Note: the PDK is modified. The flow below ran on IHP SG13G2 with a modified .lib file, in which the cells' delays, pin capacitances and power were randomly rescaled. The results are therefore not those of the original IHP SG13G2. The other PDK files (.lef, .gds, wire RC) are unchanged.

File: config.mk
export PLATFORM = ihp-sg13g2
export DESIGN_NAME = note_source
export DESIGN_NICKNAME = d
export VERILOG_FILES = /design/src/rtl/dance_pkg.sv /design/src/rtl/lfsr8.sv /design/src/rtl/note_source.sv
export SDC_FILE = /design/constraint.sdc
export NUM_CORES = 1
export LEC_CHECK = 0
export BUFFER_PORTS_ARGS = -buffer_cell sg13g2_buf_2
export CAP_MARGIN = 20
export CORE_ASPECT_RATIO = 1.25
export CORE_MARGIN = 22
export CORE_UTILIZATION = 60
export DETAILED_ROUTE_END_ITERATION = 8
export LIB_FILES = /design/modified/sg13g2_stdcell_typ_1p20V_25C.lib
export PLACE_DENSITY = 0.82
export SYNTH_ARGS = -nofsm -noshare
export SYNTH_HDL_FRONTEND = slang
export SYNTH_HIERARCHICAL = 1
export SYNTH_SLANG_ARGS = --single-unit
File: constraint.sdc
create_clock -name Clock -period 2.9 [get_ports Clock]
set_clock_uncertainty 0.2 [all_clocks]
set_input_delay 0 -clock Clock [delete_from_list [all_inputs] [get_ports Clock]]
set_output_delay 0 -clock Clock [all_outputs]
set_load 0.005 [all_outputs]
File: src/rtl/dance_pkg.sv
// -----------------------------------------------------------------------------
// dance_pkg
// Shared constants and types for the note source slice:
//   NUM_LANES     - number of light lanes fed by the note source
//   LFSR_TAPS     - tap mask for the 8-bit Fibonacci LFSR (taps 8,6,5,4)
//   DEFAULT_SEED  - power-up / restart value of the LFSR
//   state_t       - note source FSM states
//   note_pattern  - maps a pre-advance LFSR value to a lane pattern
// -----------------------------------------------------------------------------
package dance_pkg;

   localparam int unsigned NUM_LANES    = 4;
   localparam logic [7:0]  LFSR_TAPS    = 8'b1011_1000;
   localparam logic [7:0]  DEFAULT_SEED = 8'hA5;

   typedef enum logic [1:0] {
      IDLE  = 2'd0,
      ARMED = 2'd1,
      GAP   = 2'd2
   } state_t;

   // One-hot lane at v[4:3]; when v[7:5] is all ones the lane two positions
   // away (mod 4) lights as well, giving a double note.
   function automatic logic [NUM_LANES-1:0] note_pattern(input logic [7:0] v);
      logic [1:0]           idx;
      logic [1:0]           mirror;
      logic [NUM_LANES-1:0] pat;
      idx    = v[4:3];
      mirror = idx + 2'd2;
      pat    = '0;
      pat[idx] = 1'b1;
      if (&v[7:5]) begin
         pat[mirror] = 1'b1;
      end
      return pat;
   endfunction

endpackage

File: src/rtl/lfsr8.sv
// -----------------------------------------------------------------------------
// lfsr8
// 8-bit Fibonacci LFSR, shift left with feedback into bit 0.
// Ports:
//   Clock   - system clock, rising edge
//   Reset   - asynchronous active-low reset, loads RESET_VALUE
//   load    - synchronous load of seed (wins over advance)
//   seed    - value loaded by load
//   advance - shift one position this cycle
//   value   - current register contents
// -----------------------------------------------------------------------------
module lfsr8
   import dance_pkg::*;
#(
   parameter logic [7:0] RESET_VALUE = DEFAULT_SEED
) (
   input  logic       Clock,
   input  logic       Reset,
   input  logic       load,
   input  logic [7:0] seed,
   input  logic       advance,
   output logic [7:0] value
);

   logic [7:0] r_value;
   logic       w_feedback;

   assign w_feedback = ^(r_value & LFSR_TAPS);
   assign value      = r_value;

   always_ff @(posedge Clock or negedge Reset) begin
      if (!Reset) begin
         r_value <= RESET_VALUE;
      end else if (load) begin
         r_value <= seed;
      end else if (advance) begin
         r_value <= {r_value[6:0], w_feedback};
      end
   end

endmodule

File: src/rtl/note_source.sv
// -----------------------------------------------------------------------------
// note_source
// Generates the note pattern injected at the top of the four light lanes.
// A prescaler produces a column-step strobe every STEP_CYCLES enabled cycles;
// on each step an LFSR-driven FSM decides whether to emit a note.
// Ports:
//   Clock        - system clock, rising edge
//   Reset        - asynchronous active-low reset
//   enable       - run request; low freezes all state
//   set          - synchronous restart, same effect as Reset
//   step         - single-cycle column-shift strobe
//   lane_out     - registered note pattern, held between steps
//   notes_issued - saturating count of emitting steps
// -----------------------------------------------------------------------------
module note_source
   import dance_pkg::*;
#(
   parameter int unsigned STEP_CYCLES = 4,
   parameter int unsigned DENSITY     = 4,
   parameter int unsigned MIN_GAP     = 1,
   parameter logic [7:0]  SEED        = DEFAULT_SEED
) (
   input  logic                 Clock,
   input  logic                 Reset,
   input  logic                 enable,
   input  logic                 set,
   output logic                 step,
   output logic [NUM_LANES-1:0] lane_out,
   output logic [7:0]           notes_issued
);

   localparam logic [15:0] PRESC_MAX   = 16'(STEP_CYCLES - 1);
   localparam logic [3:0]  DENSITY_CMP = 4'(DENSITY);
   localparam logic [2:0]  GAP_LOAD    = 3'(MIN_GAP);

   logic [15:0]          r_presc;
   state_t               r_state;
   logic [2:0]           r_gap_cnt;
   logic [NUM_LANES-1:0] r_lane;
   logic [7:0]           r_notes;

   logic                 w_step;
   logic                 w_hit;
   logic                 w_emit;
   logic [7:0]           w_lfsr;
   state_t               w_state_nxt;
   logic [2:0]           w_gap_nxt;
   logic [NUM_LANES-1:0] w_lane_nxt;

   // step is gated by set so a restart landing on a step edge has no step effect
   assign w_step       = enable & ~set & (r_presc == PRESC_MAX);
   assign step         = w_step;
   assign lane_out     = r_lane;
   assign notes_issued = r_notes;

   // Emit decision uses the pre-advance LFSR value; it shifts on this same edge
   assign w_hit = ({1'b0, w_lfsr[2:0]} < DENSITY_CMP);

   lfsr8 #(
      .RESET_VALUE(SEED)
   ) u_lfsr (
      .Clock  (Clock),
      .Reset  (Reset),
      .load   (set),
      .seed   (SEED),
      .advance(w_step),
      .value  (w_lfsr)
   );

   always_ff @(posedge Clock or negedge Reset) begin
      if (!Reset) begin
         r_presc <= '0;
      end else if (set) begin
         r_presc <= '0;
      end else if (enable) begin
         if (r_presc == PRESC_MAX) begin
            r_presc <= '0;
         end else begin
            r_presc <= r_presc + 16'd1;
         end
      end
   end

   always_comb begin
      w_state_nxt = r_state;
      w_gap_nxt   = r_gap_cnt;
      w_lane_nxt  = r_lane;
      w_emit      = 1'b0;
      if (w_step) begin
         w_lane_nxt = '0;
         case (r_state)
            IDLE: begin
               w_state_nxt = ARMED;
            end
            ARMED: begin
               if (w_hit) begin
                  w_emit     = 1'b1;
                  w_lane_nxt = note_pattern(w_lfsr);
                  if (MIN_GAP > 0) begin
                     w_state_nxt = GAP;
                     w_gap_nxt   = GAP_LOAD;
                  end
               end
            end
            GAP: begin
               if (r_gap_cnt <= 3'd1) begin
                  w_state_nxt = ARMED;
                  w_gap_nxt   = '0;
               end else begin
                  w_gap_nxt = r_gap_cnt - 3'd1;
               end
            end
            default: begin
               w_state_nxt = IDLE;
               w_gap_nxt   = '0;
            end
         endcase
      end
   end

   always_ff @(posedge Clock or negedge Reset) begin
      if (!Reset) begin
         r_state   <= IDLE;
         r_gap_cnt <= '0;
         r_lane    <= '0;
         r_notes   <= '0;
      end else if (set) begin
         r_state   <= IDLE;
         r_gap_cnt <= '0;
         r_lane    <= '0;
         r_notes   <= '0;
      end else begin
         r_state   <= w_state_nxt;
         r_gap_cnt <= w_gap_nxt;
         r_lane    <= w_lane_nxt;
         if (w_emit && (r_notes != 8'hFF)) begin
            r_notes <= r_notes + 8'd1;
         end
      end
   end

endmodule

File: ihp-sg13g2_excerpts/config.mk
# From ihp-sg13g2/config.mk (excerpt)
# A value set with ?= is a default, which the design's own settings replace.
export DONT_USE_CELLS += \
sg13g2_lgcp_1 \
sg13g2_sighold \
sg13g2_slgcp_1 \
sg13g2_dfrbp_2
export MIN_ROUTING_LAYER    ?= Metal2
export MAX_ROUTING_LAYER    ?= Metal5
File: ihp-sg13g2_excerpts/tech.lef
# From ihp-sg13g2/lef/sg13g2_tech.lef (excerpt)
LAYER Metal2
  TYPE ROUTING ;
  DIRECTION VERTICAL ;
  PITCH 0.48 ;
  WIDTH 0.20 ;
END Metal2
LAYER Metal3
  TYPE ROUTING ;
  DIRECTION HORIZONTAL ;
  PITCH 0.42 ;
  WIDTH 0.20 ;
END Metal3
LAYER Metal4
  TYPE ROUTING ;
  DIRECTION VERTICAL ;
  PITCH 0.48 ;
  WIDTH 0.20 ;
END Metal4
LAYER Metal5
  TYPE ROUTING ;
  DIRECTION HORIZONTAL ;
  PITCH 0.42 ;
  WIDTH 0.20 ;
END Metal5
# From ihp-sg13g2/lef/sg13g2_stdcell.lef (excerpt)
SITE CoreSite
  CLASS CORE ;
  SIZE 0.48 BY 3.78 ;
END CoreSite
File: ihp-sg13g2_excerpts/setRC.tcl
# From ihp-sg13g2/setRC.tcl (excerpt)
# Resistance in kohm and capacitance in pF, per um of wire. Final timing uses extracted values instead.
set_layer_rc -layer Metal2 -resistance 2.53519E-03 -capacitance 1.69121E-04
set_layer_rc -layer Metal3 -resistance 1.54329E-03 -capacitance 1.82832E-04
set_layer_rc -layer Metal4 -resistance 6.31424E-04 -capacitance 1.66454E-04
set_layer_rc -layer Metal5 -resistance 6.84051E-04 -capacitance 8.57431E-05
set_wire_rc -signal -resistance 2.07259E-03 -capacitance 1.73072E-04
set_wire_rc -clock -resistance 2.48603E-03 -capacitance 1.44812E-04
File: ihp-sg13g2_excerpts/modified/cells.lib
/* modified .lib (not the original values) */
/* Excerpt of the modified library that the flow read. It holds, for a selection of cell families,
   the type with the most instances after synthesis of run 1. Some cells of the worst setup path
   after layout of run 1 are included. Some of that path's arcs have their delay table, with only
   the index points near the path's slews and loads. Further tables are examples, with their first
   few index points only. Other cells, attributes and tables are omitted. */
/* /design/modified/sg13g2_stdcell_typ_1p20V_25C.lib (modified) */
library (sg13g2_stdcell_typ_1p20V_25C) {
  delay_model : table_lookup;
  capacitive_load_unit (1,pf);
  leakage_power_unit : "1pW";
  time_unit : "1ns";
  voltage_unit : "1V";
  nom_voltage : 1.2;
  power_lut_template (POWER_7x7ds1) {
    variable_1 : input_transition_time;
    variable_2 : total_output_net_capacitance;
  }
  lu_table_template (TIMING_DELAY_7x7ds1) {
    variable_1 : input_net_transition;
    variable_2 : total_output_net_capacitance;
  }
  power_lut_template (passive_POWER_7x1ds1) {
    variable_1 : input_transition_time;
  }
  cell (sg13g2_a21oi_1) {
    area : 9.072;
    cell_leakage_power : 59.528;
    pin (Y) {
      direction : "output";
      function : "!((A1*A2)+B1)";
      timing () {
        related_pin : "A1";
        timing_sense : negative_unate;
        timing_type : combinational;
        cell_rise (TIMING_DELAY_7x7ds1) {
          index_1 ("0.0186, 0.0966, 0.174");
          index_2 ("0.001, 0.0234");
          values ( \
            "0.0440956, 0.167981", \
            "0.0682889, 0.198492", \
            "0.0815324, 0.224145" \
          );
        }
      }
    }
    pin (A1) {
      direction : "input";
      capacitance : 0.00455102;
    }
    pin (A2) {
      direction : "input";
      capacitance : 0.00460473;
    }
    pin (B1) {
      direction : "input";
      capacitance : 0.00434622;
    }
  }
  cell (sg13g2_and2_1) {
    area : 9.072;
    cell_leakage_power : 94.9509;
    pin (X) {
      direction : "output";
      function : "(A*B)";
      timing () {
        related_pin : "A";
        timing_sense : positive_unate;
        timing_type : combinational;
        cell_rise (TIMING_DELAY_7x7ds1) {
          index_1 ("0.0186, 0.0966, 0.174");
          index_2 ("0.001, 0.0234");
          values ( \
            "0.0510491, 0.104013", \
            "0.0758351, 0.129549", \
            "0.0921005, 0.14645" \
          );
        }
      }
    }
    pin (A) {
      direction : "input";
      capacitance : 0.00355958;
    }
    pin (B) {
      direction : "input";
      capacitance : 0.00355057;
    }
  }
  cell (sg13g2_buf_1) {
    area : 7.2576;
    cell_leakage_power : 48.5395;
    pin (X) {
      direction : "output";
      function : "A";
      timing () {
        related_pin : "A";
        timing_sense : positive_unate;
        timing_type : combinational;
        cell_rise (TIMING_DELAY_7x7ds1) {
          index_1 ("0.0966, 0.174");
          index_2 ("0.039, 0.0648");
          values ( \
            "0.239165, 0.328216", \
            "0.265785, 0.354986" \
          );
        }
      }
    }
    pin (A) {
      direction : "input";
      capacitance : 0.00251236;
    }
  }
  cell (sg13g2_dfrbpq_1) {
    area : 48.9888;
    cell_leakage_power : 214.417;
    pin (Q) {
      direction : "output";
      function : "IQ";
      timing () {
        related_pin : "CLK";
        timing_sense : non_unate;
        timing_type : rising_edge;
        cell_fall (TIMING_DELAY_7x7ds1) {
          index_1 ("0.0186, 0.0966");
          index_2 ("0.0234, 0.039");
          values ( \
            "0.171477, 0.199859", \
            "0.202419, 0.230914" \
          );
        }
      }
    }
    pin (CLK) {
      direction : "input";
      capacitance : 0.00315744;
      internal_power () {
        rise_power (passive_POWER_7x1ds1) {
          index_1 ("0.0186, 0.0966, 0.174");
          values ( \
            "0.0142504, 0.013752, 0.0137861" \
          );
        }
      }
    }
    pin (D) {
      direction : "input";
      capacitance : 0.00161837;
    }
    pin (RESET_B) {
      direction : "input";
      capacitance : 0.00579879;
    }
    ff (IQ,IQN) {
      clear : "RESET_B'";
      clocked_on : "CLK";
      next_state : "D";
    }
  }
  cell (sg13g2_inv_1) {
    area : 5.4432;
    cell_leakage_power : 49.1425;
    pin (Y) {
      direction : "output";
      function : "!(A)";
    }
    pin (A) {
      direction : "input";
      capacitance : 0.00338359;
    }
  }
  cell (sg13g2_inv_4) {
    area : 10.8864;
    pin (Y) {
      direction : "output";
      function : "!(A)";
      timing () {
        related_pin : "A";
        timing_sense : negative_unate;
        timing_type : combinational;
        cell_fall (TIMING_DELAY_7x7ds1) {
          index_1 ("0.0966, 0.174, 0.3294");
          index_2 ("0.001, 0.0936, 0.156");
          values ( \
            "0.0383764, 0.141212, 0.186679", \
            "0.0479207, 0.181952, 0.23564", \
            "0.0598258, 0.242946, 0.312091" \
          );
        }
      }
    }
    pin (A) {
      direction : "input";
      capacitance : 0.0132409;
    }
  }
  cell (sg13g2_mux2_1) {
    area : 18.144;
    cell_leakage_power : 96.0722;
    pin (X) {
      direction : "output";
      function : "(!S*A0)+(S*A1)";
      timing () {
        related_pin : "A0";
        timing_sense : positive_unate;
        timing_type : combinational;
        cell_fall (TIMING_DELAY_7x7ds1) {
          index_1 ("0.0186, 0.0966, 0.174");
          index_2 ("0.001, 0.0234, 0.039");
          values ( \
            "0.0728891, 0.128712, 0.15682", \
            "0.0965873, 0.153228, 0.181476", \
            "0.114541, 0.172882, 0.201353" \
          );
        }
      }
    }
    pin (A0) {
      direction : "input";
      capacitance : 0.00347569;
    }
    pin (A1) {
      direction : "input";
      capacitance : 0.00360576;
    }
    pin (S) {
      direction : "input";
      capacitance : 0.00631289;
    }
  }
  cell (sg13g2_nand2_1) {
    area : 7.2576;
    cell_leakage_power : 41.4353;
    pin (Y) {
      direction : "output";
      function : "!(A*B)";
      timing () {
        related_pin : "A";
        timing_sense : negative_unate;
        timing_type : combinational;
        cell_fall (TIMING_DELAY_7x7ds1) {
          index_1 ("0.174, 0.3294, 0.6408");
          index_2 ("0.001, 0.0234, 0.039");
          values ( \
            "0.0526182, 0.160958, 0.216152", \
            "0.0666672, 0.205724, 0.270474", \
            "0.0865904, 0.27178, 0.354396" \
          );
        }
      }
    }
    pin (A) {
      direction : "input";
      capacitance : 0.00354969;
    }
    pin (B) {
      direction : "input";
      capacitance : 0.00366309;
    }
  }
  cell (sg13g2_nor2_1) {
    area : 7.2576;
    cell_leakage_power : 55.5587;
    pin (Y) {
      direction : "output";
      function : "!(A+B)";
      internal_power () {
        related_pin : "B";
        rise_power (POWER_7x7ds1) {
          index_1 ("0.0186, 0.0966");
          index_2 ("0.001, 0.0234, 0.039");
          values ( \
            "0.00326349, 0.00387389, 0.00387755", \
            "0.00314161, 0.00350383, 0.00355572" \
          );
        }
      }
    }
    pin (A) {
      direction : "input";
      capacitance : 0.00334475;
    }
    pin (B) {
      direction : "input";
      capacitance : 0.00321097;
    }
  }
  cell (sg13g2_nor3_2) {
    area : 16.3296;
    pin (Y) {
      direction : "output";
      function : "!(A+B+C)";
      timing () {
        related_pin : "C";
        timing_sense : negative_unate;
        timing_type : combinational;
        cell_rise (TIMING_DELAY_7x7ds1) {
          index_1 ("0.0186, 0.0966");
          index_2 ("0.001, 0.0468");
          values ( \
            "0.0476868, 0.261132", \
            "0.0716132, 0.291324" \
          );
        }
      }
    }
    pin (A) {
      direction : "input";
      capacitance : 0.00633566;
    }
    pin (B) {
      direction : "input";
      capacitance : 0.00632698;
    }
    pin (C) {
      direction : "input";
      capacitance : 0.00612904;
    }
  }
  cell (sg13g2_o21ai_1) {
    area : 9.072;
    cell_leakage_power : 65.8528;
    pin (Y) {
      direction : "output";
      function : "!((A1+A2)*B1)";
      timing () {
        related_pin : "A1";
        timing_sense : negative_unate;
        timing_type : combinational;
        cell_rise (TIMING_DELAY_7x7ds1) {
          index_1 ("0.0186, 0.0966");
          index_2 ("0.001, 0.0234");
          values ( \
            "0.0534732, 0.178902", \
            "0.0762786, 0.204826" \
          );
        }
      }
      internal_power () {
        related_pin : "B1";
        rise_power (POWER_7x7ds1) {
          index_1 ("0.0186, 0.0966, 0.174");
          index_2 ("0.001, 0.0234, 0.039");
          values ( \
            "0.00212315, 0.002767, 0.00275744", \
            "0.00193088, 0.00247109, 0.00251995", \
            "0.00211677, 0.00228974, 0.00246069" \
          );
        }
      }
    }
    pin (A1) {
      direction : "input";
      capacitance : 0.00340527;
    }
    pin (A2) {
      direction : "input";
      capacitance : 0.00337401;
    }
    pin (B1) {
      direction : "input";
      capacitance : 0.00324173;
    }
  }
  cell (sg13g2_or3_1) {
    area : 12.7008;
    cell_leakage_power : 52.4269;
    pin (X) {
      direction : "output";
      function : "(A+B+C)";
    }
    pin (A) {
      direction : "input";
      capacitance : 0.00381352;
    }
    pin (B) {
      direction : "input";
      capacitance : 0.00371562;
    }
    pin (C) {
      direction : "input";
      capacitance : 0.00353253;
    }
  }
  cell (sg13g2_or4_1) {
    area : 14.5152;
    pin (X) {
      direction : "output";
      function : "(A+B+C+D)";
      timing () {
        related_pin : "A";
        timing_sense : positive_unate;
        timing_type : combinational;
        cell_fall (TIMING_DELAY_7x7ds1) {
          index_1 ("0.0186, 0.0966");
          index_2 ("0.001, 0.0234, 0.039");
          values ( \
            "0.242223, 0.35528, 0.408662", \
            "0.276263, 0.389293, 0.443609" \
          );
        }
      }
    }
    pin (A) {
      direction : "input";
      capacitance : 0.00380414;
    }
    pin (B) {
      direction : "input";
      capacitance : 0.00367081;
    }
    pin (C) {
      direction : "input";
      capacitance : 0.00362265;
    }
    pin (D) {
      direction : "input";
      capacitance : 0.00350197;
    }
  }
  cell (sg13g2_tiehi) {
    area : 7.2576;
    cell_leakage_power : 38.3236;
    pin (L_HI) {
      direction : "output";
      function : "1";
    }
  }
  cell (sg13g2_xnor2_1) {
    area : 14.5152;
    cell_leakage_power : 142.18;
    pin (Y) {
      direction : "output";
      function : "!(A^B)";
      timing () {
        related_pin : "A";
        timing_sense : non_unate;
        timing_type : combinational;
        cell_rise (TIMING_DELAY_7x7ds1) {
          index_1 ("0.0186, 0.0966, 0.174");
          index_2 ("0.001, 0.0234");
          values ( \
            "0.0679951, 0.233019", \
            "0.102422, 0.273229", \
            "0.123809, 0.307959" \
          );
        }
      }
    }
    pin (A) {
      direction : "input";
      capacitance : 0.0062964;
    }
    pin (B) {
      direction : "input";
      capacitance : 0.00569891;
    }
  }
}
# results with the modified .lib
* Word level (Yosys, flattened, before mapping)
Index checks and enable logic that the tools add are counted.
** Storage, ports and cells
- Flip-flop bits (word level) :: 41
- Word-level logic and storage cells :: 67
- Output and inout bits :: 13
- Input port bits :: 4
** Cells by class
- Equality and inequality tests :: 7
- Order comparisons :: 6
- Multiplexer cells :: 29
- Add/sub/neg operators :: 4
- Reductions and logical operators :: 11
- Bitwise operators :: 4
** Operators by type and width (count)
- 16-bit two-way mux :: 3
- 8-bit two-way mux :: 4
- 4-bit two-way mux :: 5
- 16-bit by 1-bit adder with 16-bit output (second input constant) :: 1
- 16-bit by 2-bit equality test with 1-bit output (second input constant) :: 1
- 3-bit two-way mux :: 4
- 3-bit one-hot mux with 3 select lines :: 1
- 3-bit AND reduction :: 3
- 8-bit by 1-bit adder with 8-bit output (second input constant) :: 1
- 2-bit two-way mux :: 4
- 8-bit != test (second input constant) :: 1
- 8-bit parity :: 1
- 2-bit by 3-bit < comparator with 1-bit output (second input constant) :: 2
- 3-bit != test (second input constant) :: 2
- 2-bit one-hot mux with 3 select lines :: 1
- 2-bit nonzero test :: 3
- 1-bit two-way mux :: 5
- 1-bit demux with 2-bit select :: 2
- 2-bit by 1-bit greater-or-equal comparator with 1-bit output (second input constant) :: 2
- 4-bit bitwise OR :: 1
- 3-bit by 1-bit <= comparator with 1-bit output (second input constant) :: 1
- 1-bit logical AND :: 3
- 3-bit < comparator (second input constant) :: 1
- 3-bit by 1-bit subtractor with 3-bit output (second input constant) :: 1
- 7 further kinds :: 8

* Longest topological paths before layout
Gate-level depths: netlist of run 1.
- Depth after elaboration :: 11
- Gate-level depth with buffers :: 9
- Mapped depth without buffers :: 7

* Modules after synthesis
The synthesis of run 1 kept the hierarchy.
** By module, submodules not included
- note_source :: area each 3060.8 um^2, instances 1, cells each 182
- lfsr8 :: area each 791.0 um^2, instances 1, cells each 45

* Worst setup path after synthesis of run 1
OpenSTA, ideal clock, no wires.
- Path kind :: register to register
- Start point :: reg r_presc[5]
- End point :: reg u_lfsr.r_value[3] (netlist: u_lfsr/value[3])
- Setup slack :: 1.332 ns
- Path buffers :: 1
- Data arrival time :: 1.270 ns
- Required time :: 2.602 ns
- Cell stages (with the launch flop) :: 9
- Path through :: dfrbpq_1 or4_1 nor3_2 nand2_1 nor2_1 buf_8 inv_4 mux2_1 mux2_1
** Between the ends
- Longest elaborated chain between the ends :: 3
** RTL lines
- from (decl) :: RTL line note_source.sv:36 : logic [15:0] r_presc;
- from (signal assigned) :: RTL line note_source.sv:79 : r_presc <= r_presc + 16'd1;
- 16-bit by 2-bit equality test with 1-bit output :: RTL line note_source.sv:51 : assign w_step = enable & ~set & (r_presc == PRESC_MAX);
- 1-bit bitwise AND :: RTL line note_source.sv:51
- net step :: RTL line note_source.sv:27 : output logic step,
- 2-bit nonzero test (no source line)
- to (signal assigned) :: RTL line lfsr8.sv:37 : r_value <= {r_value[6:0], w_feedback};
- to (decl) :: RTL line lfsr8.sv:25 : logic [7:0] r_value;
The timed path passes the listed nets, and every way through them passes these cells.
A chain may end at the register's enable or synchronous reset.

* Worst setup path after layout of run 1
- Start point :: reg r_presc[5]
- End point :: reg u_lfsr.r_value[3] (netlist: u_lfsr/value[3])
** Between the ends
- Longest elaborated chain between the ends :: 3
** RTL lines (RTL line)
- 16-bit by 2-bit equality test with 1-bit output :: note_source.sv:51
- 1-bit bitwise AND :: note_source.sv:51
- 2-bit nonzero test (no source line)
No other way between the ends.

* The excerpt's cells in the synthesized netlist of run 1
** Cells by type
- dfrbpq_1 :: count 41, total area 2008.5 um^2
- nor2_1 :: count 26, total area 188.7 um^2
- o21ai_1 :: count 21, total area 190.5 um^2
- nand2_1 :: count 17, total area 123.4 um^2
- inv_1 :: count 15, total area 81.6 um^2
- a21oi_1 :: count 12, total area 108.9 um^2
- xnor2_1 :: count 10, total area 145.2 um^2
- mux2_1 :: count 8, total area 145.2 um^2
- and2_1 :: count 6, total area 54.4 um^2
- or3_1 :: count 3, total area 38.1 um^2
- buf_1 :: count 3, total area 21.8 um^2
- nor3_2 :: count 2, total area 32.7 um^2
- or4_1 :: count 1, total area 14.5 um^2
- inv_4 :: count 1, total area 10.9 um^2
- tiehi :: count 1, total area 7.3 um^2
- other types (16) :: count 60, total area 680.3 um^2
- all cells :: count 227, total area 3851.9 um^2

* Worst setup path after layout of run 1, arc by arc
Extracted parasitics: loads include the wires, and delays are computed at the effective capacitance, not at the whole load.
** Start of the path
- Path kind :: register to register
- Clock arrival at the launching flip-flop :: 0.2993 ns
** Arcs
- dfrbpq_1 :: timing arc CLK->Q, edge in and out rise->fall, input wire delay 0.0000 ns, slew at the input 0.0588 ns, fanout 5, output load 0.0236 pF, cell delay 0.1876 ns, arrival at the output 0.4869 ns
- or4_1 :: timing arc A->X, edge in and out fall->fall, input wire delay 0.0002 ns, slew at the input 0.0641 ns, fanout 1, output load 0.0074 pF, cell delay 0.2943 ns, arrival at the output 0.7814 ns
- nor3_2 :: timing arc C->Y, edge in and out fall->rise, input wire delay 0.0000 ns, slew at the input 0.0704 ns, fanout 7, output load 0.0343 pF, cell delay 0.2216 ns, arrival at the output 1.0031 ns
- nand2_1 :: timing arc A->Y, edge in and out rise->fall, input wire delay 0.0004 ns, slew at the input 0.2508 ns, fanout 4, output load 0.0194 pF, cell delay 0.1611 ns, arrival at the output 1.1646 ns
- nor2_1 :: timing arc B->Y, edge in and out fall->rise, input wire delay 0.0002 ns, slew at the input 0.1342 ns, fanout 3, output load 0.0137 pF, cell delay 0.1568 ns, arrival at the output 1.3216 ns
- buf_1 :: timing arc A->X, edge in and out rise->rise, input wire delay 0.0001 ns, slew at the input 0.1459 ns, fanout 8, output load 0.0448 pF, cell delay 0.2757 ns, arrival at the output 1.5974 ns
- inv_4 :: timing arc A->Y, edge in and out rise->fall, input wire delay 0.0006 ns, slew at the input 0.2323 ns, fanout 5, output load 0.0310 pF, cell delay 0.1016 ns, arrival at the output 1.6996 ns
- mux2_1 :: timing arc S->X, edge in and out fall->fall, input wire delay 0.0001 ns, slew at the input 0.0750 ns, fanout 1, output load 0.0045 pF, cell delay 0.1055 ns, arrival at the output 1.8052 ns
- mux2_1 :: timing arc A0->X, edge in and out fall->fall, input wire delay 0.0000 ns, slew at the input 0.0301 ns, fanout 1, output load 0.0044 pF, cell delay 0.0849 ns, arrival at the output 1.8901 ns
** End of the path
- Data arrival time :: 1.8901 ns
- Required time :: 2.9135 ns
- Setup slack :: 1.0234 ns

# results with the modified .lib
==> impl_results.md, run 1 <==
* Clk Tree Root Cell: buf_4
* Register area at 0.00201 mm2
* Final period utilization at 64.7%
* Grt ovf at 0
* Cts repair resizes at 0
* CP arrival at 1890 ps
* DIE HEIGHT at 134 um
* CP max stage delay at 290 ps
* #FFs+latches synth at 41
* YS warnings at 4
* Metal2 WL at 3.43 mm
* CP delay by family, top: simple AND/OR/NAND/NOR gates
* Design Area, Final at 0.00428 mm2
* CP max stage cell: or4_1
* Final Max Tran Viols at 0
* Status: finished clean
* Multi-input gate area at 0.00166 mm2
* VDD IR-drop max at 5.83 mV
* Fraction of layout cells with a size suffix above 1 at 10.2%
* Post-synthesis cell count at 227
* Distinct cells, synth at 31
* Worst skew pair latency at 300 ps
* Routed wire length at 5.77 mm
* Max H-tree Level at 3
* Syn Area/Cell at 17.0 um2
* Hold crit path type: reg -> reg
* GP Congestion at 0.472
* CP Capture Type: flop
* CP max FO at 8
* Power, Total at 0.00135 W
* Initial Util at 61.9%
* Rows at 23
* Max-fanout violation count at 0
* Min Clock Period, post-route at 1880 ps
* Register area share after synthesis at 52.1%
* Die X-Extent at 116 um
* Iter 0 DRT Violations at 81
* Num tapcells at 0
* Fmax at 533 MHz
* Residual DRC count at 0
* Max_cap viols at 0
* Area after DPL at 0.00406 mm2
* Post-DP HPWL at 4.36 mm
* CTS Buf Count at 9
* IO Count at 17
* GRT Util Overall at 5.62%
* DR WL/cell at 21.0 um
* Placeable core area at 0.00622 mm2
* Cell breakdown of the critical path: or4_1, nor3_2, nand2_1, nor2_1, buf_1, inv_4, mux2_1, mux2_1
* Via count at 1684
* Critical path class: reg -> reg
* PD cells at 315 mW/mm2
* Worst slew pin tran at 338 ps
* WL Metal3 at 2.20 mm
* Worst Setup Start Kind: flop
* Via count of the first global-routing pass at 1650
* Synthesized area at 0.00385 mm2
* Synth Flop Type: dfrbpq_1
* Metal4 Routed Length at 152 um
* Setup-failing EPs final at 0
* RSZ-0062 raised after global routing: no
* CP dominant cell by count: mux2_1
* Dpl cells at 256
* Largest net degree at the start of global routing at 9
* Antenna violations before repair at 0
* Worst path required time at 2910 ps
* DR pass1 iterations at 4
* Worst rel slew slack at 86.5%
* Layout area overhead at 11.2%
* Die ar. at 0.0155 mm2
* CTS max path bufs at 2
* Number of diodes at 0
* Fillers at 288
* Port bufs at 16
* Critical path buffers and inverters at 2
* Worst-path clk slew at 60 ps
* Antenna-violating nets left at 0
* Hold Vio Cnt, Final at 0
* First-pass GRT wire length at 9.70 mm
* LEAKAGE at 86.7 nW
* Clock sinks at 41
* Number of vias per cell at 6.12
* Final hold slack at 39.8 ps
* Final std cells w/o fill at 275
* CTS tree: done
* Final #Nets at 274
* Post-route setup TNS at 0 ps
registers in the layout (all words and copies together) (netlist names):
register,flops
lane_out,4
r_presc,16
notes_issued,8
r_state,2
u_lfsr/value,8
r_gap_cnt,3
metrics by stage:
stage / setup slack, ps / util [%]
after floorplan: 1330 / -
after global placement: 1110 / 65.4
after detailed placement: 1050 / 65.4
after CTS: 1030 / 68.9
after global routing: 880 / 68.9
final: 1020 / 68.9
layer usage:
metal	global-route usage, %	vias to the layer above	part of all wire, %
Metal5	0	-	0
Metal4	0	0	2.6
Metal3	6.96	41	38
Metal2	17.1	745	59
Metal1	-	898	-
placed cells by master (no fill, tap or decap), types with 6 or more instances in the layout:
| master | count |
|---|---|
| mux2_1 | 8 |
| buf_4 | 9 |
| nor2_1 | 26 |
| nand2_1 | 17 |
| inv_1 | 22 |
| buf_2 | 16 |
| xnor2_1 | 10 |
| dfrbpq_1 | 41 |
| nand4_1 | 8 |
| nand3_1 | 8 |
| o21ai_1 | 21 |
| and2_1 | 6 |
| a21oi_1 | 12 |
| buf_1 | 14 |
| nand2b_1 | 6 |
| xor2_1 | 9 |
power breakdown:
part           switching (W)  total (W)  internal (W)
clock               0.000141   0.000281      0.000140
combinational      0.0000316  0.0000605     0.0000290
sequential        0.00000924    0.00101      0.000997
total               0.000181    0.00135       0.00117
worst register-to-register path, stage delays in order, from the launching register on:
cell and delay (ps):
dfrbpq_1 190, or4_1 290, nor3_2 220, nand2_1 160
nor2_1 160, buf_1 280, inv_4 100, mux2_1 110
mux2_1 80
logic make-up after synthesis:
kind of cell	share of synthesized area, %
simple gates	23.1
flops	52.1
compound gates	8.99
buf+inv	4.43
xor+xnor	7.16
mux	3.77
other cells	0.377
timing repair:
item / CTS / global route
hold buffers: 3 / 0
endpoints found under the setup margin: 0 / 0
setup buffers: 0 / 0
endpoints found under the hold margin: 40 / 0
cells in the mapped netlist, types with 2 or more instances:
cell | instances | share of area (%)
and2_1 | 6 | 1.4
nor4_1 | 4 | 1.1
buf_2 | 2 | 0.47
nand3_1 | 8 | 1.9
buf_1 | 3 | 0.57
o21ai_1 | 21 | 4.9
nor2b_1 | 3 | 0.71
a21oi_1 | 12 | 2.8
mux2_1 | 8 | 3.8
nor3_2 | 2 | 0.85
nor3_1 | 4 | 0.94
xor2_1 | 9 | 3.4
nand2_1 | 17 | 3.2
and4_1 | 4 | 1.5
xnor2_1 | 10 | 3.8
dfrbpq_1 | 41 | 52
or3_1 | 3 | 0.99
nor2_1 | 26 | 4.9
nand4_1 | 8 | 2.3
nand2b_1 | 6 | 1.4
a22oi_1 | 3 | 0.84
nand3b_1 | 4 | 1.3
inv_1 | 15 | 2.1
final timing paths:
| path | startpoint | end | slack (ps) | cells past startpoint |
|---|---|---|---|---|
| setup / recovery | r_presc[5]$_DFFE_PN0P_ | u_lfsr/value[3]$_DFFE_PN0P_ | 1020 | 8 |
| hold / removal | lane_out[1]$_DFFE_PN0P_ | lane_out[1]$_DFFE_PN0P_ | 40 | 2 |
| setup reg to reg | r_presc[5]$_DFFE_PN0P_ | u_lfsr/value[3]$_DFFE_PN0P_ | 1020 | 8 |
| hold reg to reg | lane_out[1]$_DFFE_PN0P_ | lane_out[1]$_DFFE_PN0P_ | 40 | 2 |
| max in group asynchronous | Reset | notes_issued[2]$_DFFE_PN0P_ | 1630 | 4 |
| min in group asynchronous | Reset | lane_out[3]$_DFFE_PN0P_ | 190 | 2 |
layout make-up:
cell class	count	share of cell area [%]
tie	8	1.36
timing repair buffer	33	6.91
multi-input combinational	161	38.7
inverter	16	2.16
clock inverter	7	0.890
clock buffer	9	3.05
sequential	41	46.9
Power figures use the tool's default switching activity.
==> run 2: changes to the inputs <==
--- a/config.mk
+++ b/config.mk
@@ -5,14 +5,15 @@
 export SDC_FILE = /design/constraint.sdc
 export NUM_CORES = 1
 export LEC_CHECK = 0
+export ABC_AREA = 1
 export BUFFER_PORTS_ARGS = -buffer_cell sg13g2_buf_2
 export CAP_MARGIN = 20
 export CORE_ASPECT_RATIO = 1.25
 export CORE_MARGIN = 22
-export CORE_UTILIZATION = 60
+export CORE_UTILIZATION = 59
 export DETAILED_ROUTE_END_ITERATION = 8
 export LIB_FILES = /design/modified/sg13g2_stdcell_typ_1p20V_25C.lib
-export PLACE_DENSITY = 0.82
+export PLACE_DENSITY = 0.81
 export SYNTH_ARGS = -nofsm -noshare
 export SYNTH_HDL_FRONTEND = slang
 export SYNTH_HIERARCHICAL = 1
==> constraint.sdc (replaced) <==
create_clock -name Clock -period 1.74 [get_ports Clock]
set_clock_uncertainty 0.2 [all_clocks]
set_input_delay 0 -clock Clock [delete_from_list [all_inputs] [get_ports Clock]]
set_output_delay 0 -clock Clock [all_outputs]
set_load 0.005 [all_outputs]
# results with the modified .lib
==> run 2 against run 1 <==
  * Combinational power rose by 140%
  * Global-route usage rose by 0.21 points
  * Routed wire length rose by 9.4%
  * Non-clock buffer count rose by 2
  * Final area rose by 1.9%
  * Synthesized cell count rose by 18%
  * Highest routed layer unchanged
  * Clock-buffer cell count did not move
  * Via count rose by 11%
  * Critical path depth rose by 3
  * Sequential power rose by 70%
  * Synthesized area rose by 1.6%
==> impl_results.md, run 2 <==
* Routed wire length at 6.32 mm
* Commonest cells after routing, fill and taps aside: 49 x inv_1, 45 x nand2_1, 41 x dfrbpq_1
* Via count of the first global-routing pass at 1762
* Min Clock Period, post-route at 1590 ps
* Die ar. at 0.0158 mm2
* GRT Util Overall at 5.83%
* Synth Flop Type: dfrbpq_1
* CP max stage delay at 430 ps
* Number of diodes at 0
* Setup-failing EPs final at 0
* Most common cell after layout, fill and taps aside: inv_1
* Placeable core area at 0.00630 mm2
* CTS Buf Count at 9
* CTS max path bufs at 2
* Worst Setup Start Kind: primary input
* Worst path required time at 1750 ps
* Die X-Extent at 117 um
* Final hold slack at 51.9 ps
* DR WL/cell at 19.7 um
* CP Capture Type: flop
* VDD IR-drop max at 6.80 mV
* Top Metal Used: Metal4
* Antenna-violating nets left at 0
* Max_cap viols at 0
* Post-DP HPWL at 4.76 mm
* Antenna violations before repair at 0
* Share of the synthesized area in the top cell type at 51.3%
* Combinational share of power at 6.3%
* Grt ovf at 0
* #FFs+latches synth at 41
* CP max FO at 5
* Critical path class: in -> reg
* Net Sw Power at 0.000355 W
* Status: finished clean
* WL Metal3 at 2.53 mm
* Worst-path clk slew at 60 ps
* Post-synthesis cell count at 267
* Max H-tree Level at 3
* Via count at 1873
* Most flops, register: r_presc
* Metal2 WL at 3.67 mm
* Post-route setup TNS at 0 ps
* Synthesized area at 0.00391 mm2
* CP dominant cell by count: nor2b_2
* CP arrival at 1600 ps
* Worst skew pair latency at 300 ps
* Distinct cells, synth at 27
* DR pass1 iterations at 4
* Cell breakdown of the critical path: dlygate4sd3_1, buf_2, nor2b_2, nand4_1, nor2b_2, nand4_1, nor2b_2, nand3_1, nand2_1, nand2_1, nor2b_1
* Sw Share at 15.2%
* IO Count at 17
* Cell taking the most area after synthesis: dfrbpq_1
* First-pass GRT wire length at 10.2 mm
* Largest cells by area after synthesis: dfrbpq_1 51%, nand2_1 8.3%, o21ai_1 7.0%
* Number of vias per cell at 5.83
* Final period utilization at 91.5%
* Final Max Tran Viols at 0
* CTS tree: done
* DIE HEIGHT at 135 um
* Fraction of layout cells with a size suffix above 1 at 11.5%
* Fmax at 628 MHz
* PD cells at 536 mW/mm2
* Layout area overhead at 11.5%
* Final #Nets at 320
* Rows at 23
* Metal4 Routed Length at 121 um
* CP delay by family, top: simple AND/OR/NAND/NOR gates
* CP max stage cell: dlygate4sd3_1
* Largest net degree at the start of global routing at 9
* Worst rel slew slack at 87.7%
* Iter 0 DRT Violations at 94
* Register area share after synthesis at 51.3%
* LEAKAGE at 85.8 nW
* Clock power share at 20.3%
* Reg power frac at 73.4%
* Clock sinks at 41
* YS warnings at 4
* Most frequent cell after synthesis: nand2_1
* Port bufs at 16
* Hold crit path type: reg -> reg
* Residual DRC count at 0
* Max reg flops at 16
* Critical path buffers and inverters at 2
* Max-fanout violation count at 0
* Worst slew pin tran at 308 ps
* Internal power at 0.00198 W
* Initial Util at 62.1%
* Clk Tree Root Cell: buf_4
* Hold Vio Cnt, Final at 0
* RSZ-0062 raised after global routing: no
* GP Congestion at 0.473
* Syn Area/Cell at 14.7 um2
* Most frequent cells after synthesis: 45 x nand2_1, 42 x inv_1, 41 x dfrbpq_1, 30 x o21ai_1, 25 x nor2_1
* Num tapcells at 0
[run 2: final cells by class]
type | instances | area, um2
multi-input cells | 178 | 1580
inverters | 43 | 236
fillers | 309 | 1940
repair buffers | 35 | 312
clock inverters | 7 | 38.1
clock buffers | 9 | 131
tie cells | 8 | 58.1
flip-flops and latches | 41 | 2010
[run 2: path summary, 6_finish.rpt]
kind / start / endpoint / slack (ps) / cells past startpoint
worst max-delay path: enable / r_presc[15]$_DFFE_PN0P_ / 150 / 11
worst min-delay path: u_lfsr/value[6]$_DFFE_PN0P_ / u_lfsr/value[7]$_DFFE_PN1P_ / 50 / 1
worst max register to register: r_presc[2]$_DFFE_PN0P_ / r_gap_cnt[1]$_DFFE_PN0P_ / 170 / 10
worst min register to register: u_lfsr/value[6]$_DFFE_PN0P_ / u_lfsr/value[7]$_DFFE_PN1P_ / 50 / 1
max in group asynchronous: Reset / u_lfsr/value[4]$_DFFE_PN0P_ / 740 / 3
min in group asynchronous: Reset / u_lfsr/value[6]$_DFFE_PN0P_ / 210 / 2
[run 2: metrics by stage]
| stage | util, % | area, um2 | setup WS (ps) | total power [W] | cells |
|---|---|---|---|---|---|
| 6_report | 69.2 | 4360 | 148 | 0.00234 | 321 |
| 4_1_cts | 68.9 | 4340 | 27.2 | 0.00235 | 319 |
| 5_1_grt | 69.2 | 4360 | 34.8 | 0.00240 | 321 |
| 3_3_place_gp | 65.4 | 4120 | 287 | 0.00188 | 300 |
| 3_5_place_dp | 65.4 | 4120 | 228 | 0.00188 | 300 |
| 2_1_floorplan | - | 3960 | 321 | 0.00184 | 273 |
[run 2: cells by family (layout without fill, tap and decap cells)]
group,after synthesis,in the layout,share of synthesized area [%]
simple gates,130,130,28.7
other cells,2,8,0.371
flops,41,41,51.3
buf+inv,46,94,8.02
compound gates,47,47,11.1
mux,1,1,0.464
[run 2: power groups by stage]
stage          clock network [W]  registers [W]  logic (W)
4_1_cts                 0.000486        0.00172   0.000145
5_1_grt                 0.000526        0.00172   0.000162
3_5_place_dp                   0        0.00174   0.000140
3_3_place_gp                   0        0.00174   0.000138
6_report                0.000475        0.00172   0.000146
2_1_floorplan                  0        0.00174   0.000104
[run 2: what timing repair did]
item	4_1_cts	5_1_grt
hold endpoints to repair	37	0
endpoints found under the setup margin	0	1
hold buffers	3	0
setup buffers	0	2
gates resized for setup	0	2
[run 2: per-layer routing]
metal   global-route usage, %  up-vias
Metal1                      -     1010
Metal2                   16.4      829
Metal3                   8.17       34
Metal5                      0        -
Metal4                      0        0
==> run 3: changes to the inputs <==
--- a/config.mk
+++ b/config.mk
@@ -11,9 +11,10 @@
 export CORE_ASPECT_RATIO = 1.25
 export CORE_MARGIN = 22
 export CORE_UTILIZATION = 59
+export CTS_CLUSTER_SIZE = 6
 export DETAILED_ROUTE_END_ITERATION = 8
 export LIB_FILES = /design/modified/sg13g2_stdcell_typ_1p20V_25C.lib
-export PLACE_DENSITY = 0.81
+export PLACE_DENSITY = 0.91
 export SYNTH_ARGS = -nofsm -noshare
 export SYNTH_HDL_FRONTEND = slang
 export SYNTH_HIERARCHICAL = 1
# results with the modified .lib
==> run 3 against run 2 <==
  * Routed wire length decreased by 0.21%
  * Critical path type is now reg -> reg
  * Maximum frequency down 3.1%
  * Final area increased by 0.37%
  * Clock-buffer cell count unchanged
==> impl_results.md, run 3 (synthesis results as in run 2) <==
* Final Max Tran Viols at 0
* Final period utilization at 94.4%
* DIE HEIGHT at 135 um
* R2R Setup Slk at 100 ps
* CP max FO at 4
* Post-DP HPWL at 4.83 mm
* Fraction of layout cells with a size suffix above 1 at 11.5%
* Fillers at 311
* Iter 0 DRT Violations at 124
* Max-fanout violation count at 0
* Clock sinks at 41
* CTS max path bufs at 2
* VDD IR-drop max at 3.63 mV
* Status: finished clean
* Hold Vio Cnt, Final at 0
* CTS Buf Count at 9
* PD cells at 533 mW/mm2
* Antenna-violating nets left at 0
* Hold crit path type: reg -> reg
* Clk Tree Root Cell: buf_4
* DR pass1 iterations at 4
* LEAKAGE at 85.2 nW
* Worst Setup Start Kind: flop
* Die X-Extent at 117 um
* Largest net degree at the start of global routing at 9
* Number of diodes at 0
* GRT Util Overall at 5.91%
* Final #Nets at 320
* Die ar. at 0.0158 mm2
* Routed wire length at 6.31 mm
* Fmax at 609 MHz
* Post-route setup TNS at 0 ps
* Num tapcells at 0
* Multi-input gate area at 0.00159 mm2
* GP Congestion at 0.491
* Residual DRC count at 0
* Worst-path clk slew at 60 ps
* Worst rel slew slack at 87.7%
* Register area at 0.00201 mm2
* Worst path required time at 1740 ps
* IO Count at 17
* Via count at 1872
* Most common cell after layout, fill and taps aside: inv_1
* Via count of the first global-routing pass at 1801
* Port bufs at 16
* DR WL/cell at 19.6 um
* CP Capture Type: flop
* Worst skew pair latency at 300 ps
* Worst slew pin tran at 309 ps
* Power, Total at 0.00233 W
* Initial Util at 62.1%
* Placeable core area at 0.00630 mm2
* Commonest cells after routing, fill and taps aside: 49 x inv_1, 45 x nand2_1, 41 x dfrbpq_1
* First-pass GRT wire length at 10.3 mm
* Max H-tree Level at 3
* Grt ovf at 0
* Max_cap viols at 0
* Layout area overhead at 11.9%
* Setup-failing EPs final at 0
* CTS tree: done
* Number of vias per cell at 5.83
* Rows at 23
* RSZ-0062 raised after global routing: no
* Max reg flops at 16
* Critical path class: reg -> reg
* CP arrival at 1650 ps
* Antenna violations before repair at 0
* Min Clock Period, post-route at 1640 ps
* Most flops, register: r_presc
==> run 3: per-stage QoR <==
step | setup slack, ps | util [%] | hold WS [ps] | area, um2 | std cells
6_report | 97.3 | 69.5 | 46.1 | 4380 | 321
5_1_grt | 5.45 | 69.5 | 72.0 | 4380 | 321
4_1_cts | 36.2 | 69.2 | 51.7 | 4360 | 320
3_5_place_dp | 244 | 65.4 | 27.0 | 4120 | 300
3_3_place_gp | 314 | 65.4 | 23.9 | 4120 | 300
2_1_floorplan | 321 | - | -120 | 3960 | 273
==> run 3: area by class of cell <==
type | instances | share of cell area (%)
multi-input cells | 178 | 36.2
clock inverters | 7 | 0.870
flip-flops and latches | 41 | 45.9
clock buffers | 9 | 2.98
repair buffers | 35 | 7.34
inverters | 43 | 5.39
tie cells | 8 | 1.33
==> run 3: worst max-delay path, cell delays in order (launching register included) <==
cell and delay [ps]:
dfrbpq_1 170, nand2_1 110, nor3_2 140, nand2_1 130, nor3_1 160, nand2_1 90
a21oi_1 70, dlygate4sd3_1 470
==> run 3: layer usage <==
layer   global-route usage [%]  share of wire [%]  wire (um)
Metal5                       0                  0          0
Metal3                    8.08                 38       2390
Metal4                  0.0931                4.9        307
Metal2                    16.8                 57       3610
==> run 3: where the power goes <==
part           internal [W]  switching [W]
logic             0.0000573      0.0000911
clock network      0.000233       0.000234
registers           0.00169      0.0000241
total               0.00198       0.000349
==> run 3: what timing repair did <==
| action | CTS | global route |
|---|---|---|
| hold endpoints to repair | 28 | 0 |
| resized for setup | 0 | 2 |
| setup buffers | 0 | 1 |
| hold buffers | 4 | 0 |
| setup endpoints to repair | 0 | 2 |
==> run 3: worst paths after layout <==
kind,end,start,cells past startpoint
min in group asynchronous,r_presc[15]$_DFFE_PN0P_,Reset,2
setup / recovery,notes_issued[7]$_DFFE_PN0P_,notes_issued[1]$_DFFE_PN0P_,7
setup reg to reg,notes_issued[7]$_DFFE_PN0P_,notes_issued[1]$_DFFE_PN0P_,7
max in group asynchronous,r_presc[10]$_DFFE_PN0P_,Reset,3
hold / removal,u_lfsr/value[0]$_DFFE_PN1P_,u_lfsr/value[0]$_DFFE_PN1P_,2
hold reg to reg,u_lfsr/value[0]$_DFFE_PN1P_,u_lfsr/value[0]$_DFFE_PN1P_,2
